[config.mk]
export PLATFORM = ihp-sg13g2
export DESIGN_NAME = hazard_forward_ctrl
export DESIGN_NICKNAME = d
export VERILOG_FILES = /design/src/rtl/hazard_forward_ctrl.sv
export SDC_FILE = /design/constraint.sdc
export NUM_CORES = 1
export LEC_CHECK = 0
export BUFFER_PORTS_ARGS = -buffer_cell sg13g2_buf_2
export CAP_MARGIN = 20
export CORE_MARGIN = 25
export CORE_UTILIZATION = 26
export CTS_CLUSTER_DIAMETER = 40
export DETAILED_ROUTE_END_ITERATION = 6
export MAX_ROUTING_LAYER = Metal4
export SYNTH_ARGS = -nofsm -noshare
export SYNTH_HDL_FRONTEND = slang
export SYNTH_SLANG_ARGS = --single-unit
[constraint.sdc]
create_clock -name clk -period 1.7 [get_ports clk]
set_clock_uncertainty 0.15 [all_clocks]
set_input_delay 0.425 -clock clk [delete_from_list [all_inputs] [get_ports clk]]
set_output_delay 0.425 -clock clk [all_outputs]
set_load 0.05 [all_outputs]
[src/rtl/hazard_forward_ctrl.sv]
// rtl/hazard_forward_ctrl.sv - forwarding, load-use and multiply-stall control for the 5-stage pipeline
// Ports:
//   clk, rst                 clock (rising edge), asynchronous active-high reset
//   ex_mem_regwrite/rd       writeback info of the EX/MEM instruction
//   mem_wb_regwrite/rd       writeback info of the MEM/WB instruction
//   id_ex_src/memread/rd/mul operands and type of the instruction in EX
//   if_id_src/src_used       operands of the instruction in ID
//   forward_sel              per-operand select: 10 EX/MEM, 01 MEM/WB, 00 register file
//   stall_pc, stall_if_id    hold PC and IF/ID
//   flush_id_ex              insert a bubble into ID/EX
//   ex_hold, mul_busy        multiply in progress / FSM in BUSY
//   stall_cycles             saturating count of cycles with stall_pc=1
module hazard_forward_ctrl #(
   parameter int REG_AW    = 5,
   parameter int NUM_SRC   = 2,
   parameter int MUL_STALL = 4,
   parameter int CNT_W     = 16
) (
   input  logic                      clk,
   input  logic                      rst,
   input  logic                      ex_mem_regwrite,
   input  logic [REG_AW-1:0]         ex_mem_rd,
   input  logic                      mem_wb_regwrite,
   input  logic [REG_AW-1:0]         mem_wb_rd,
   input  logic [NUM_SRC*REG_AW-1:0] id_ex_src,
   input  logic                      id_ex_memread,
   input  logic [REG_AW-1:0]         id_ex_rd,
   input  logic                      id_ex_mul,
   input  logic [NUM_SRC*REG_AW-1:0] if_id_src,
   input  logic [NUM_SRC-1:0]        if_id_src_used,
   output logic [2*NUM_SRC-1:0]      forward_sel,
   output logic                      stall_pc,
   output logic                      stall_if_id,
   output logic                      flush_id_ex,
   output logic                      ex_hold,
   output logic                      mul_busy,
   output logic [CNT_W-1:0]          stall_cycles
);

   localparam int CW = (MUL_STALL > 2) ? $clog2(MUL_STALL - 1) : 1;

   typedef enum logic {
      IDLE = 1'b0,
      BUSY = 1'b1
   } state_t;

   state_t        state, state_next;
   logic [CW-1:0] cnt, cnt_next;
   logic          done, done_next;
   logic          mstart;
   logic          lu;

   // EX/MEM is tested first so a younger result always wins over MEM/WB.
   always_comb begin
      forward_sel = '0;
      for (int i = 0; i < NUM_SRC; i++) begin
         if (ex_mem_regwrite && (ex_mem_rd != '0) &&
             (ex_mem_rd == id_ex_src[i*REG_AW +: REG_AW]))
            forward_sel[2*i +: 2] = 2'b10;
         else if (mem_wb_regwrite && (mem_wb_rd != '0) &&
                  (mem_wb_rd == id_ex_src[i*REG_AW +: REG_AW]))
            forward_sel[2*i +: 2] = 2'b01;
      end
   end

   always_comb begin
      lu = 1'b0;
      for (int i = 0; i < NUM_SRC; i++) begin
         if (if_id_src_used[i] && (if_id_src[i*REG_AW +: REG_AW] == id_ex_rd))
            lu = 1'b1;
      end
      if (!id_ex_memread || (id_ex_rd == '0))
         lu = 1'b0;
   end

   // done blocks a restart in the cycle the finished multiply is still in EX.
   // rst gates mstart so no stall is requested while the controller is held in reset.
   assign mstart = (state == IDLE) && id_ex_mul && !done && !rst;

   always_ff @(posedge clk or posedge rst) begin
      if (rst) begin
         state <= IDLE;
         cnt   <= '0;
         done  <= 1'b0;
      end else begin
         state <= state_next;
         cnt   <= cnt_next;
         done  <= done_next;
      end
   end

   always_comb begin
      state_next = state;
      cnt_next   = cnt;
      done_next  = done;
      case (state)
         IDLE: begin
            if (mstart) begin
               state_next = BUSY;
               cnt_next   = CW'(MUL_STALL - 2);
            end else begin
               done_next = 1'b0;
            end
         end
         BUSY: begin
            if (cnt == '0) begin
               state_next = IDLE;
               done_next  = 1'b1;
            end else begin
               cnt_next = cnt - CW'(1);
            end
         end
      endcase
   end

   assign mul_busy    = (state == BUSY);
   assign ex_hold     = mstart || mul_busy;
   assign stall_pc    = ex_hold || lu;
   assign stall_if_id = stall_pc;
   // A held instruction must stay in ID/EX; the hazard is re-checked once the hold drops.
   assign flush_id_ex = lu && !ex_hold;

   always_ff @(posedge clk or posedge rst) begin
      if (rst)
         stall_cycles <= '0;
      else if (stall_pc && (stall_cycles != '1))
         stall_cycles <= stall_cycles + CNT_W'(1);
   end

endmodule

# Word-level counts from Yosys, hierarchy flattened
# Cells that the tools add are included.
[word_totals]
ff_bits = 20
input_bits = 43
out_inout_bits = 25
elab_cells = 60
[classes]
n_addsub = 2
eq_ne = 11
n_mux = 16
n_bitwise = 1
n_reduce_logical = 26
[op_table]
columns = ["cell", "count"]
rows = [
  ["$eq A5 B5 Y1", 6],
  ["$add A16 B1 Y16 const B", 1],
  ["$ne A16 B16 Y1 const B", 1],
  ["$logic_and A1 B1 Y1", 13],
  ["$reduce_bool A5 Y1", 2],
  ["$mux W1", 9],
  ["$mux W2", 4],
  ["$ne A2 B2 Y1 const B", 3],
  ["$logic_not A5 Y1", 1],
  ["$logic_not A1 Y1", 4],
  ["$pmux W1 S2", 2],
  ["$pmux W2 S2", 1],
  ["$reduce_and A2 Y1", 2],
  ["$logic_or A1 B1 Y1", 3],
  ["$logic_not A2 Y1", 1],
  ["$ne A2 B1 Y1 const B", 1],
  ["$sub A2 B1 Y2 const B", 1],
  ["$not A1 Y1", 1],
]

# Depth between registers and ports, before layout
# Gate-level depths: netlist of run 1.
[logic_depth]
word_depth = 7
depth_mapped = 8
depth_no_buf = 6

# Least setup slack after synthesis of run 1
# OpenSTA, ideal clock, no wires.
[synth_timing]
path_kind = "in2out"
startpoint = "input port ex_mem_rd[4]"
endpoint = "output port forward_sel[0]"
arrival_time_ns = 1.814
t_required_ns = 1.125
setup_slack_ns = -0.689
cell_stages = 4
n_path_buf = 0
cell_sequence = "xnor2_1 > nand3_1 > nor4_1 > nor4_1"
[synth_via]
elab_chain_len = 4
elab_cells_between_ends = 5
cone_classes = "eq/ne (1); mux (1); reduce/logical (3)"
[synth_rtl]
columns = ["item", "line_no", "source"]
rows = [
  ["from (decl)", "22", "input logic [REG_AW-1:0] ex_mem_rd,"],
  ["$reduce_bool A5 Y1", "57", "if (ex_mem_regwrite && (ex_mem_rd != '0) &&"],
  ["$logic_and A1 B1 Y1", "57", ""],
  ["$logic_and A1 B1 Y1 *", "57", ""],
  ["$mux W2 *", "57", ""],
  ["to (decl)", "31", "output logic [2*NUM_SRC-1:0] forward_sel,"],
]
# Every way passes the cells marked *; elsewhere a longest branch is shown, timed or not.

# Worst setup path after layout of run 1
[layout_timing]
startpoint = "input port ex_mem_rd[0]"
endpoint = "output port forward_sel[2]"
# The elaborated chain is that of the path after synthesis.

==> results.rst, run 1 <==
.. list-table::
   :header-rows: 1

   * - Metric
     - Value
   * - Largest net degree at the start of global routing
     - 9
   * - First-pass GRT wire length
     - 9.91 mm
   * - Synthesized area divided by synthesized cell count
     - 16.7 um2
   * - Share of the cycle needed by the critical path after routing
     - 106%
   * - Transition time at the pin with the least slew margin
     - around 0.2 ns
   * - Cell with the most instances after synthesis
     - sg13g2_xor2_1
   * - Power density of the placed cells
     - slightly below 500 nW/um2
   * - Top post-synthesis cells by area
     - sg13g2_dfrbpq_1 (42%), sg13g2_xor2_1 (14%), sg13g2_xnor2_1 (9.8%), sg13g2_nand3_1 (3.5%), sg13g2_o21ai_1 (3.1%)
   * - Warnings from Yosys
     - 1
   * - Syn_nets
     - 184
   * - # IOs
     - 68
   * - Hold Path Stages
     - 1
   * - First-iteration detailed-routing DRC count
     - 47
   * - Count of TritonRoute iterations in the first routing pass
     - 4
   * - Average wire per cell in the routed design
     - approximately 28 um
   * - Critical R2R Capture
     - stall_cycles[7]
   * - Standard-cell row count
     - 24
   * - Layout overhead on the synthesized area
     - 57.5%
   * - Initial core utilization
     - 27.5%
   * - Worst Setup End Kind
     - primary output
   * - Hold EP
     - stall_cycles[12]
   * - Total of endpoints with negative setup slack in the final report
     - 7
   * - Setup slack on the worst flop-to-flop path
     - 0.16 ns
   * - Crit Path Category
     - in -> out
   * - Diodes inserted
     - 0
   * - GRT Resource Usage Total
     - between 5 and 6%
   * - Number of tap cells inserted
     - 0
   * - Number of buffers added on ports
     - 67
   * - Number of buffers created by CTS
     - 5
   * - Register cell area after layout
     - 980 um2
   * - Cell with the biggest individual delay on the critical path
     - sg13g2_or4_1
   * - Final nets
     - 286
   * - CP bufs+invs
     - 3
   * - Number of synthesized register bits
     - 20
   * - Peak VDD IR
     - between 5 and 6 mV
   * - Area share of the largest cell type after synthesis
     - 41.5%
   * - Hold Slack
     - approximately 0.14 ns
   * - Arrival time reported for the critical path endpoint
     - around 1.2 ns
   * - Maximum frequency from static timing analysis
     - between 500 and 600 MHz
   * - Path class of the lowest-slack min-delay path
     - reg -> reg
   * - Run status
     - complete, but fails checks
   * - Final routed wirelength across all metal layers
     - 6.75 mm
   * - DIE HEIGHT
     - ~150 um
   * - Share of cells above drive strength 1
     - approximately two fifths
   * - Origin of the worst min-delay path
     - stall_cycles[12]
   * - Number of pins exceeding their max-slew limit in the final report
     - 0
   * - Violations in the final reports
     - negative setup slack
   * - Cts hold-fix bufs
     - 0
   * - Clk Tree Root Cell
     - sg13g2_buf_4
   * - Detail Route Antenna Nets
     - 0
   * - Cell types with the highest counts after synthesis
     - sg13g2_xor2_1 (23), sg13g2_dfrbpq_1 (20), sg13g2_xnor2_1 (16)
   * - Overall via count from detail_route
     - between 1000 and 1500
   * - Startpoint kind of the worst setup timing path
     - input port
   * - Vias in the first global route
     - ~1400
   * - Unrepaired setup endpoints after global routing
     - true
   * - R2R cell count
     - 7
   * - Clock latency on the worst-skew pair
     - between 0.15 and 0.2 ns
   * - Area leader, netlist
     - sg13g2_dfrbpq_1
   * - Residual DRC count
     - 0
   * - Overall die area
     - between 20000 and 25000 um2
   * - Final critical delay including setup and external delays
     - approximately 1.8 ns
   * - Htree depth
     - 2
   * - Initial antenna violation count
     - 0
   * - Source of the worst register-to-register timing path
     - stall_cycles[1]
   * - Primary FF master, synth
     - sg13g2_dfrbpq_1
   * - Number of standard cells after synthesis
     - 141
   * - Headroom to the max-slew limit
     - 91.9%
   * - CORE AREA
     - 8580 um2
   * - Area of combinational cells with multiple inputs
     - 1370 um2
   * - Clock-pin slew on the worst setup and hold paths
     - 0.04 ns
   * - Global-route congestion overflow total
     - 0
   * - TritonCTS clock tree
     - built
   * - Netlist cell types
     - 26
   * - Cell area after synthesis
     - 2360 um2
   * - Number of sinks on the clock net
     - 20
   * - Worst Slack Setup Final
     - -0.105 ns
   * - # Max-Cap Violations
     - 0
   * - Placed wire-length estimate after detailed placement
     - 5.63 mm
   * - Final estimated routing congestion in global placement
     - 0.742
   * - Clock buffer depth
     - 2
   * - Final hold violation count
     - 0
   * - Total power consumption of the routed design
     - 0.00181 W
   * - Crit-path leading delay family
     - simple AND/OR/NAND/NOR gates
   * - Number of max-fanout violations in the final report
     - 0
   * - Maximum fanout count along the critical path
     - 2
   * - Fill cells
     - 522
   * - Avg Vias per Cell
     - ~5.4
   * - Post-layout util
     - between 40 and 50%
   * - Static leakage power
     - between 300 and 400 nW
   * - Critical Path RT
     - 1.12 ns
   * - Delay of the slowest critical-path stage
     - 0.20 ns
   * - Sequential-to-total area share from yosys stat
     - 41.5%
   * - Width of the die
     - roughly 150 um
   * - Cell Chain, Critical Path
     - buf_8 -> or4_1 -> o21ai_1 -> buf_1 -> nor4_2 -> nor4_2 -> buf_8
per-layer routing:
layer	track usage (%)	vias to the layer above	wire length [um]
Metal1	-	716	-
Metal5	-	-	0
Metal3	7.06	6	3050
Metal2	10.4	578	3690
Metal4	0	0	10
flip-flops by register name, indices dropped and copies added (netlist names):
name / cells
done: 1
mul_busy: 1
stall_cycles: 16
cnt: 2
worst max-delay path by stage:
| stage | start | end | slack (ns) | cells after the start |
|---|---|---|---|---|
| floorplan | ex_mem_rd[4] | forward_sel[0] | -0.19 | 4 |
| finish | ex_mem_rd[0] | forward_sel[2] | -0.10 | 7 |
| CTS | ex_mem_rd[0] | forward_sel[2] | -0.11 | 6 |
| global route | ex_mem_rd[2] | forward_sel[3] | -0.14 | 7 |
| global placement | id_ex_rd[1] | stall_if_id | -0.16 | 7 |
| detailed placement | id_ex_rd[1] | stall_pc | -0.20 | 7 |
cell families after synthesis:
logic type | count (synthesis) | share of synthesized area [%]
AO/OA/AOI/OAI | 18 | 7.46
flip-flops | 20 | 41.5
AND/OR/NAND/NOR | 52 | 22.2
multiplexers | 2 | 1.54
XOR/XNOR | 39 | 24.0
buffers and inverters | 10 | 3.31
layout by cell type (no fill, tap or decap):
| cell type | count |
|---|---|
| sg13g2_nor2_1 | 5 |
| sg13g2_buf_8 | 20 |
| sg13g2_a21oi_1 | 7 |
| sg13g2_and3_2 | 1 |
| sg13g2_a22oi_1 | 1 |
| sg13g2_buf_2 | 54 |
| sg13g2_nor2_2 | 1 |
| sg13g2_and2_1 | 6 |
| sg13g2_or2_1 | 1 |
| sg13g2_and4_2 | 1 |
| sg13g2_nand2b_1 | 1 |
| sg13g2_or4_1 | 5 |
| sg13g2_buf_16 | 3 |
| sg13g2_dfrbpq_1 | 20 |
| sg13g2_nor4_2 | 6 |
| sg13g2_a221oi_1 | 2 |
| sg13g2_nor3_1 | 1 |
| sg13g2_xor2_1 | 23 |
| sg13g2_buf_4 | 5 |
| sg13g2_nand4_1 | 3 |
| sg13g2_and2_2 | 1 |
| sg13g2_and3_1 | 1 |
| sg13g2_nand2_1 | 7 |
| sg13g2_inv_1 | 6 |
| sg13g2_buf_1 | 22 |
| sg13g2_nand3_1 | 9 |
| sg13g2_and4_1 | 3 |
| sg13g2_mux2_1 | 2 |
| sg13g2_o21ai_1 | 8 |
| sg13g2_xnor2_1 | 16 |
metrics by stage:
stage	std cells	setup TNS [ns]	setup slack (ns)	area, um2
floorplan	141	-0.427	-0.192	2460
global placement	233	-1.85	-0.164	3200
detailed placement	233	-2.37	-0.197	3200
CTS	240	-0.508	-0.109	3600
global route	241	-0.783	-0.138	3710
finish	241	-0.446	-0.105	3710
layout make-up:
| type | instances | area share [%] |
|---|---|---|
| multi-input combinational | 111 | 36.9 |
| timing repair buffer | 99 | 33.9 |
| sequential | 20 | 26.4 |
| clock buffer | 5 | 1.95 |
| inverter | 6 | 0.879 |
timing repair:
action                     in CTS  in global routing
cloned                          0                  0
pin swaps                      16                 15
gates resized for setup        30                 12
setup buffers                   4                  2
setup endpoints to repair       7                 15
power breakdown:
group	total [W]	internal [W]	switching, W
Sequential	0.000858	0.000798	0.0000596
Combinational	0.000742	0.000327	0.000415
Clock	0.000211	0.000108	0.000103
No activity file was read; power rests on OpenSTA's default activity.
==> run 2: changes to the inputs <==
--- a/config.mk
+++ b/config.mk
@@ -12,6 +12,7 @@
 export CTS_CLUSTER_DIAMETER = 40
 export DETAILED_ROUTE_END_ITERATION = 6
 export MAX_ROUTING_LAYER = Metal4
+export SETUP_SLACK_MARGIN = 0.3
 export SYNTH_ARGS = -nofsm -noshare
 export SYNTH_HDL_FRONTEND = slang
 export SYNTH_SLANG_ARGS = --single-unit
==> run 2 against run 1 <==
The flow still finishes with violations (negative setup slack). Worst hold slack worse by 0.0069 ns. Final area up 8.7%. Via count is 1.8% higher. Flip-flop and latch count unchanged. Sequential share of layout area fell by 1.9 points. Critical path type unchanged.
==> results.rst, run 2 (synthesis results as in run 1) <==
.. list-table::
   :header-rows: 1

   * - Metric
     - Value
   * - Run status
     - complete, but fails checks
   * - Violations in the final reports
     - negative setup slack
   * - # Max-Cap Violations
     - 0
   * - Final hold violation count
     - 0
   * - Initial core utilization
     - a little over a quarter
   * - Register with the most flip-flops
     - stall_cycles
   * - Maximum fanout count along the critical path
     - 2
   * - Register cell area after layout
     - 987 um2
   * - Hold Path Stages
     - 1
   * - GRT Resource Usage Total
     - 5.98%
   * - R2R cell count
     - 10
   * - Overall die area
     - 21100 um2
   * - Post-route Metal2 wirelength
     - 3.70 mm
   * - Layout overhead on the synthesized area
     - 71.2%
   * - Top library cells by usage in the layout, fill and taps aside
     - sg13g2_buf_2 (52), sg13g2_buf_1 (29), sg13g2_xor2_1 (23), sg13g2_buf_8 (19)
   * - Commonest non-fill, non-tap cell in the layout
     - sg13g2_buf_2
   * - Area of combinational cells with multiple inputs
     - 1400 um2
   * - Initial antenna violation count
     - 0
   * - Largest net degree at the start of global routing
     - 9
   * - Fill cells
     - ~500
   * - Source of the worst register-to-register timing path
     - stall_cycles[2]
   * - Power density of the placed cells
     - 502 nW/um2
   * - Clock buffer depth
     - 2
   * - Path class of the lowest-slack min-delay path
     - reg -> reg
   * - Overall via count from detail_route
     - 1323
   * - First-iteration detailed-routing DRC count
     - 42
   * - Total of endpoints with negative setup slack in the final report
     - 7
   * - Transition time at the pin with the least slew margin
     - ~0.19 ns
   * - Number of cells in the design after placement
     - 228
   * - Number of max-fanout violations in the final report
     - 0
   * - Arrival time reported for the critical path endpoint
     - ~1.2 ns
   * - Detail Route Antenna Nets
     - 0
   * - Global-route congestion overflow total
     - 0
   * - Critical R2R Capture
     - stall_cycles[8]
   * - Startpoint kind of the worst setup timing path
     - input port
   * - Worst Slack Setup Final
     - -0.116 ns
   * - Vias in the first global route
     - 1445
   * - Flip-flop count of the largest register, all copies and words added
     - 16
   * - Final estimated routing congestion in global placement
     - 0.693
   * - # IOs
     - 68
   * - Final nets
     - 294
   * - Number of pins exceeding their max-slew limit in the final report
     - 0
   * - Static leakage power
     - around 320 nW
   * - Clk Tree Root Cell
     - sg13g2_buf_4
   * - Clock latency on the worst-skew pair
     - 0.19 ns
   * - Headroom to the max-slew limit
     - 92.5%
   * - Hold EP
     - stall_cycles[3]
   * - Number of buffers created by CTS
     - 5
   * - Share of cells above drive strength 1
     - 42.6%
   * - TritonCTS clock tree
     - built
   * - Clock-pin slew on the worst setup and hold paths
     - 0.04 ns
   * - Average wire per cell in the routed design
     - 27.3 um
   * - Avg Vias per Cell
     - 5.27
   * - First-pass GRT wire length
     - 10.2 mm
   * - Htree depth
     - 2
   * - Origin of the worst min-delay path
     - stall_cycles[3]
   * - Diodes inserted
     - 0
   * - Unrepaired setup endpoints after global routing
     - true
   * - Number of tap cells inserted
     - 0
   * - Peak VDD IR
     - 10.9 mV
   * - Critical Path RT
     - 1.12 ns
   * - Final critical delay including setup and external delays
     - between 1.5 and 2 ns
   * - Sum of Metal3 wire segment lengths after detailed routing
     - just over 3 mm
   * - DIE HEIGHT
     - 145 um
   * - Final routed wirelength across all metal layers
     - 6.86 mm
   * - Total power consumption of the routed design
     - 0.00203 W
   * - Crit Path Category
     - in -> out
   * - Share of the cycle needed by the critical path after routing
     - 107%
   * - Number of buffers added on ports
     - 67
   * - Maximum frequency from static timing analysis
     - approximately 550 MHz
   * - Metal4 WL post-DR
     - 85 um
   * - Placed wire-length estimate after detailed placement
     - approximately 5.3 mm
   * - Residual DRC count
     - 0
   * - Number of sinks on the clock net
     - 20
   * - Standard-cell row count
     - 24
   * - Largest registers
     - stall_cycles (16), cnt (2)
   * - Width of the die
     - 145 um
   * - Setup slack on the worst flop-to-flop path
     - 0.17 ns
   * - CORE AREA
     - 8580 um2
   * - Count of TritonRoute iterations in the first routing pass
     - 4
   * - Worst Setup End Kind
     - primary output
   * - Count of placed standard cells in the final layout, fillers left out
     - about 250
   * - Pre-CTS WS
     - -0.261 ns
==> run 2: cell count changes in the layout (fill, tap and decap cells not counted), moves of 2 or more <==
cell             change
sg13g2_inv_1         -2
sg13g2_dfrbpq_1      -4
sg13g2_nor2_1        -2
sg13g2_dfrbpq_2      +4
sg13g2_nor2_2        +2
sg13g2_buf_2         -2
sg13g2_inv_2         +2
sg13g2_buf_1         +7
sg13g2_a21oi_1       -3
sg13g2_buf_16        +6
sg13g2_a21oi_2       +3
==> run 2: metrics by stage <==
step / cell area (um2) / utilization, % / hold slack (ns) / setup TNS, ns
3_5_place_dp: 3170 / 37.0 / 0.132 / -4.08
2_1_floorplan: 2480 / - / 0.132 / -0.429
3_3_place_gp: 3170 / 37.0 / 0.128 / -3.41
6_report: 4040 / 47.1 / 0.137 / -0.581
4_1_cts: 3810 / 44.5 / 0.142 / -0.683
5_1_grt: 4040 / 47.1 / 0.158 / -1.05
==> run 2: worst max path at each step <==
| stage | from | endpoint | slack, ns | depth (start not counted) |
|---|---|---|---|---|
| final | ex_mem_rd[2] | forward_sel[0] | -0.12 | 7 |
| after detailed placement | id_ex_rd[1] | stall_if_id | -0.26 | 6 |
| after global placement | id_ex_rd[0] | stall_pc | -0.23 | 6 |
| after floorplan | ex_mem_rd[4] | forward_sel[0] | -0.19 | 4 |
| after global routing | ex_mem_rd[2] | forward_sel[0] | -0.16 | 7 |
| after CTS | ex_mem_rd[2] | forward_sel[2] | -0.12 | 6 |
==> run 2: routing by layer <==
layer	share of wire (%)	vias to the layer above	track usage (%)
Metal1	-	728	-
Metal2	54	576	10.6
Metal3	45	19	7.03
Metal4	1.2	0	0
Metal5	0	-	-
==> run 2: power breakdown <==
| group | internal (W) | switching [W] |
|---|---|---|
| registers | 0.000808 | 0.0000734 |
| clock network | 0.000121 | 0.000106 |
| logic | 0.000482 | 0.000436 |
==> run 2: cell type report <==
class | instances | area share, %
timing repair buffer | 107 | 37.7
inverter | 6 | 0.898
multi-input combinational | 111 | 34.8
sequential | 20 | 24.4
clock buffer | 7 | 2.16
==> run 2: worst max-delay path, stage by stage <==
cell	delay, ns
sg13g2_buf_16	0.06
sg13g2_or4_1	0.20
sg13g2_o21ai_1	0.09
sg13g2_buf_2	0.12
sg13g2_nor4_2	0.05
sg13g2_nor4_2	0.17
sg13g2_buf_8	0.13
==> run 2: what timing repair did <==
item,in CTS,in global routing
endpoints found under the hold margin,0,0
setup buffers,13,3
pin swaps,19,15
gates resized for setup,47,14
hold buffers,0,0
endpoints found under the setup margin,24,24
==> run 3: changes to the inputs <==
--- a/config.mk
+++ b/config.mk
@@ -8,10 +8,11 @@
 export BUFFER_PORTS_ARGS = -buffer_cell sg13g2_buf_2
 export CAP_MARGIN = 20
 export CORE_MARGIN = 25
-export CORE_UTILIZATION = 26
+export CORE_UTILIZATION = 40
 export CTS_CLUSTER_DIAMETER = 40
 export DETAILED_ROUTE_END_ITERATION = 6
 export MAX_ROUTING_LAYER = Metal4
+export PLACE_DENSITY = 0.72
 export SETUP_SLACK_MARGIN = 0.3
 export SYNTH_ARGS = -nofsm -noshare
 export SYNTH_HDL_FRONTEND = slang
==> run 3 against run 2 <==
The flow still finishes with violations (negative setup slack). First-iteration DRC count grew 64%. Worst setup slack lost 0.042 ns. Utilization grew 26 points. Sequential power grew 0.7%. Critical endpoint is now stall_if_id. Highest routed layer unchanged.
==> results.rst, run 3 (synthesis results as in run 1) <==
.. list-table::
   :header-rows: 1

   * - Metric
     - Value
   * - Initial core utilization
     - 43.0%
   * - Number of pins exceeding their max-slew limit in the final report
     - 0
   * - Peak VDD IR
     - slightly below 5 mV
   * - Critical Path RT
     - ~1.1 ns
   * - Hold Path Stages
     - 1
   * - Setup slack on the worst flop-to-flop path
     - roughly 0.070 ns
   * - Post-route Metal2 wirelength
     - 4.64 mm
   * - Crit Path Category
     - in -> out
   * - Sum of Metal3 wire segment lengths after detailed routing
     - 2.71 mm
   * - Clk Tree Root Cell
     - sg13g2_buf_4
   * - Count of placed standard cells in the final layout, fillers left out
     - between 200 and 250
   * - Violations in the final reports
     - negative setup slack
   * - Final routed wirelength across all metal layers
     - 7.49 mm
   * - Hold EP
     - stall_cycles[3]
   * - DIE HEIGHT
     - between 100 and 150 um
   * - Commonest non-fill, non-tap cell in the layout
     - sg13g2_buf_2
   * - Avg Vias per Cell
     - 5.66
   * - Final nets
     - 290
   * - Overall die area
     - 16100 um2
   * - Pre-CTS WS
     - -0.159 ns
   * - Placed wire-length estimate after detailed placement
     - 5.48 mm
   * - Unrepaired setup endpoints after global routing
     - true
   * - Residual DRC count
     - 0
   * - Cell Chain, Critical Path
     - buf_16 -> xor2_1 -> nor4_2 -> a22oi_1 -> o21ai_1 -> buf_4
   * - Total of endpoints with negative setup slack in the final report
     - 16
   * - Register cell area after layout
     - 987 um2
   * - Critical R2R Capture
     - stall_cycles[12]
   * - R2R cell count
     - 7
   * - Largest registers
     - stall_cycles (16), cnt (2)
   * - Highest metal layer with signal wires
     - Metal4
   * - TritonCTS clock tree
     - built
   * - Post-layout util
     - 72.8%
   * - Detail Route Antenna Nets
     - 0
   * - Vias in the first global route
     - 1432
   * - # Max-Cap Violations
     - 0
   * - Total power consumption of the routed design
     - 0.00202 W
   * - Count of TritonRoute iterations in the first routing pass
     - 4
   * - Maximum fanout count along the critical path
     - 3
   * - Arrival time reported for the critical path endpoint
     - 1.28 ns
   * - Top library cells by usage in the layout, fill and taps aside
     - sg13g2_buf_2 (52), sg13g2_buf_1 (26), sg13g2_xor2_1 (23)
   * - Overall via count from detail_route
     - 1404
   * - Number of cells in the design after placement
     - 230
   * - Global-route congestion overflow total
     - 0
   * - Share of the cycle needed by the critical path after routing
     - 109%
   * - Number of buffers created by CTS
     - 5
   * - Htree depth
     - 2
   * - Worst Setup End Kind
     - primary output
   * - CORE AREA
     - 5480 um2
   * - Final estimated routing congestion in global placement
     - 0.714
   * - Number of buffers added on ports
     - 67
   * - Largest net degree at the start of global routing
     - 9
   * - Power density of the placed cells
     - 506 nW/um2
   * - Transition time at the pin with the least slew margin
     - approximately 0.24 ns
   * - Average wire per cell in the routed design
     - between 30 and 40 um
   * - Layout overhead on the synthesized area
     - 69.2%
   * - Number of max-fanout violations in the final report
     - 0
   * - Initial antenna violation count
     - 0
   * - First-iteration detailed-routing DRC count
     - 69
   * - Flip-flop count of the largest register, all copies and words added
     - 16
   * - Diodes inserted
     - 0
   * - Startpoint kind of the worst setup timing path
     - input port
   * - Static leakage power
     - 136 nW
   * - Clock-pin slew on the worst setup and hold paths
     - 0.04 ns
   * - Delay of the slowest critical-path stage
     - 0.20 ns
   * - Final critical delay including setup and external delays
     - 1.86 ns
   * - Width of the die
     - 127 um
   * - GRT Resource Usage Total
     - under 10%
   * - Maximum frequency from static timing analysis
     - roughly 540 MHz
   * - Fill cells
     - 232
   * - Area of combinational cells with multiple inputs
     - 1400 um2
   * - Share of cells above drive strength 1
     - 43.1%
   * - Cell with the biggest individual delay on the critical path
     - sg13g2_o21ai_1
   * - Metal4 WL post-DR
     - 136 um
   * - Source of the worst register-to-register timing path
     - stall_cycles[0]
   * - Origin of the worst min-delay path
     - stall_cycles[3]
   * - Clock latency on the worst-skew pair
     - approximately 0.19 ns
   * - Headroom to the max-slew limit
     - 90.6%
   * - Run status
     - complete, but fails checks
   * - Clock buffer depth
     - 2
   * - Final hold violation count
     - 0
   * - Register with the most flip-flops
     - stall_cycles
   * - Standard-cell row count
     - 19
   * - Hold Slack
     - around 0.14 ns
   * - Number of sinks on the clock net
     - 20
   * - # IOs
     - 68
   * - First-pass GRT wire length
     - between 10 and 15 mm
   * - Path class of the lowest-slack min-delay path
     - reg -> reg
   * - Number of tap cells inserted
     - 0
   * - Worst Slack Setup Final
     - -0.157 ns
run 3: area by class of cell:
cell class	count	area share [%]
timing repair buffer	103	36.8
multi-input combinational	111	35.1
clock buffer	8	2.36
inverter	6	1.00
sequential	20	24.7
run 3: worst max path at each step:
stage	slack, ns	from	depth (start not counted)	endpoint
global route	-0.20	if_id_src[7]	6	stall_if_id
detailed placement	-0.16	id_ex_rd[0]	6	stall_if_id
floorplan	-0.19	ex_mem_rd[4]	4	forward_sel[0]
finish	-0.16	if_id_src[7]	6	stall_if_id
global placement	-0.14	id_ex_rd[0]	6	stall_pc
CTS	-0.13	id_ex_rd[3]	6	stall_if_id
run 3: critical path: cells and delay by family:
| kind | cells | cell delay (ns) |
|---|---|---|
| compound gates | 2 | 0.32 |
| xor+xnor | 1 | 0.12 |
| buf+inv | 2 | 0.26 |
| simple gates | 1 | 0.17 |
run 3: layer usage:
metal   up-vias  GRT usage [%]
Metal2      647           17.8
Metal5        -              -
Metal4        0              0
Metal1      725              -
Metal3       32           8.35
run 3: timing repair:
item	in CTS	in global routing
resized for setup	46	14
hold buffers	0	0
endpoints found under the setup margin	24	24
setup buffers	5	5
pin swaps	19	12
run 3: per-stage QoR:
| step | cell area (um2) | TNS [ns] |
|---|---|---|
| final | 3990 | -1.06 |
| after CTS | 3820 | -0.497 |
| after global routing | 3990 | -1.97 |
| after floorplan | 2480 | -0.429 |
| after global placement | 3190 | -1.64 |
| after detailed placement | 3190 | -2.24 |
run 3: report_power, final:
| group | internal, W | total (W) | switching [W] |
|---|---|---|---|
| sequential | 0.000807 | 0.000887 | 0.0000793 |
| clock | 0.000128 | 0.000235 | 0.000107 |
| combinational | 0.000438 | 0.000895 | 0.000457 |
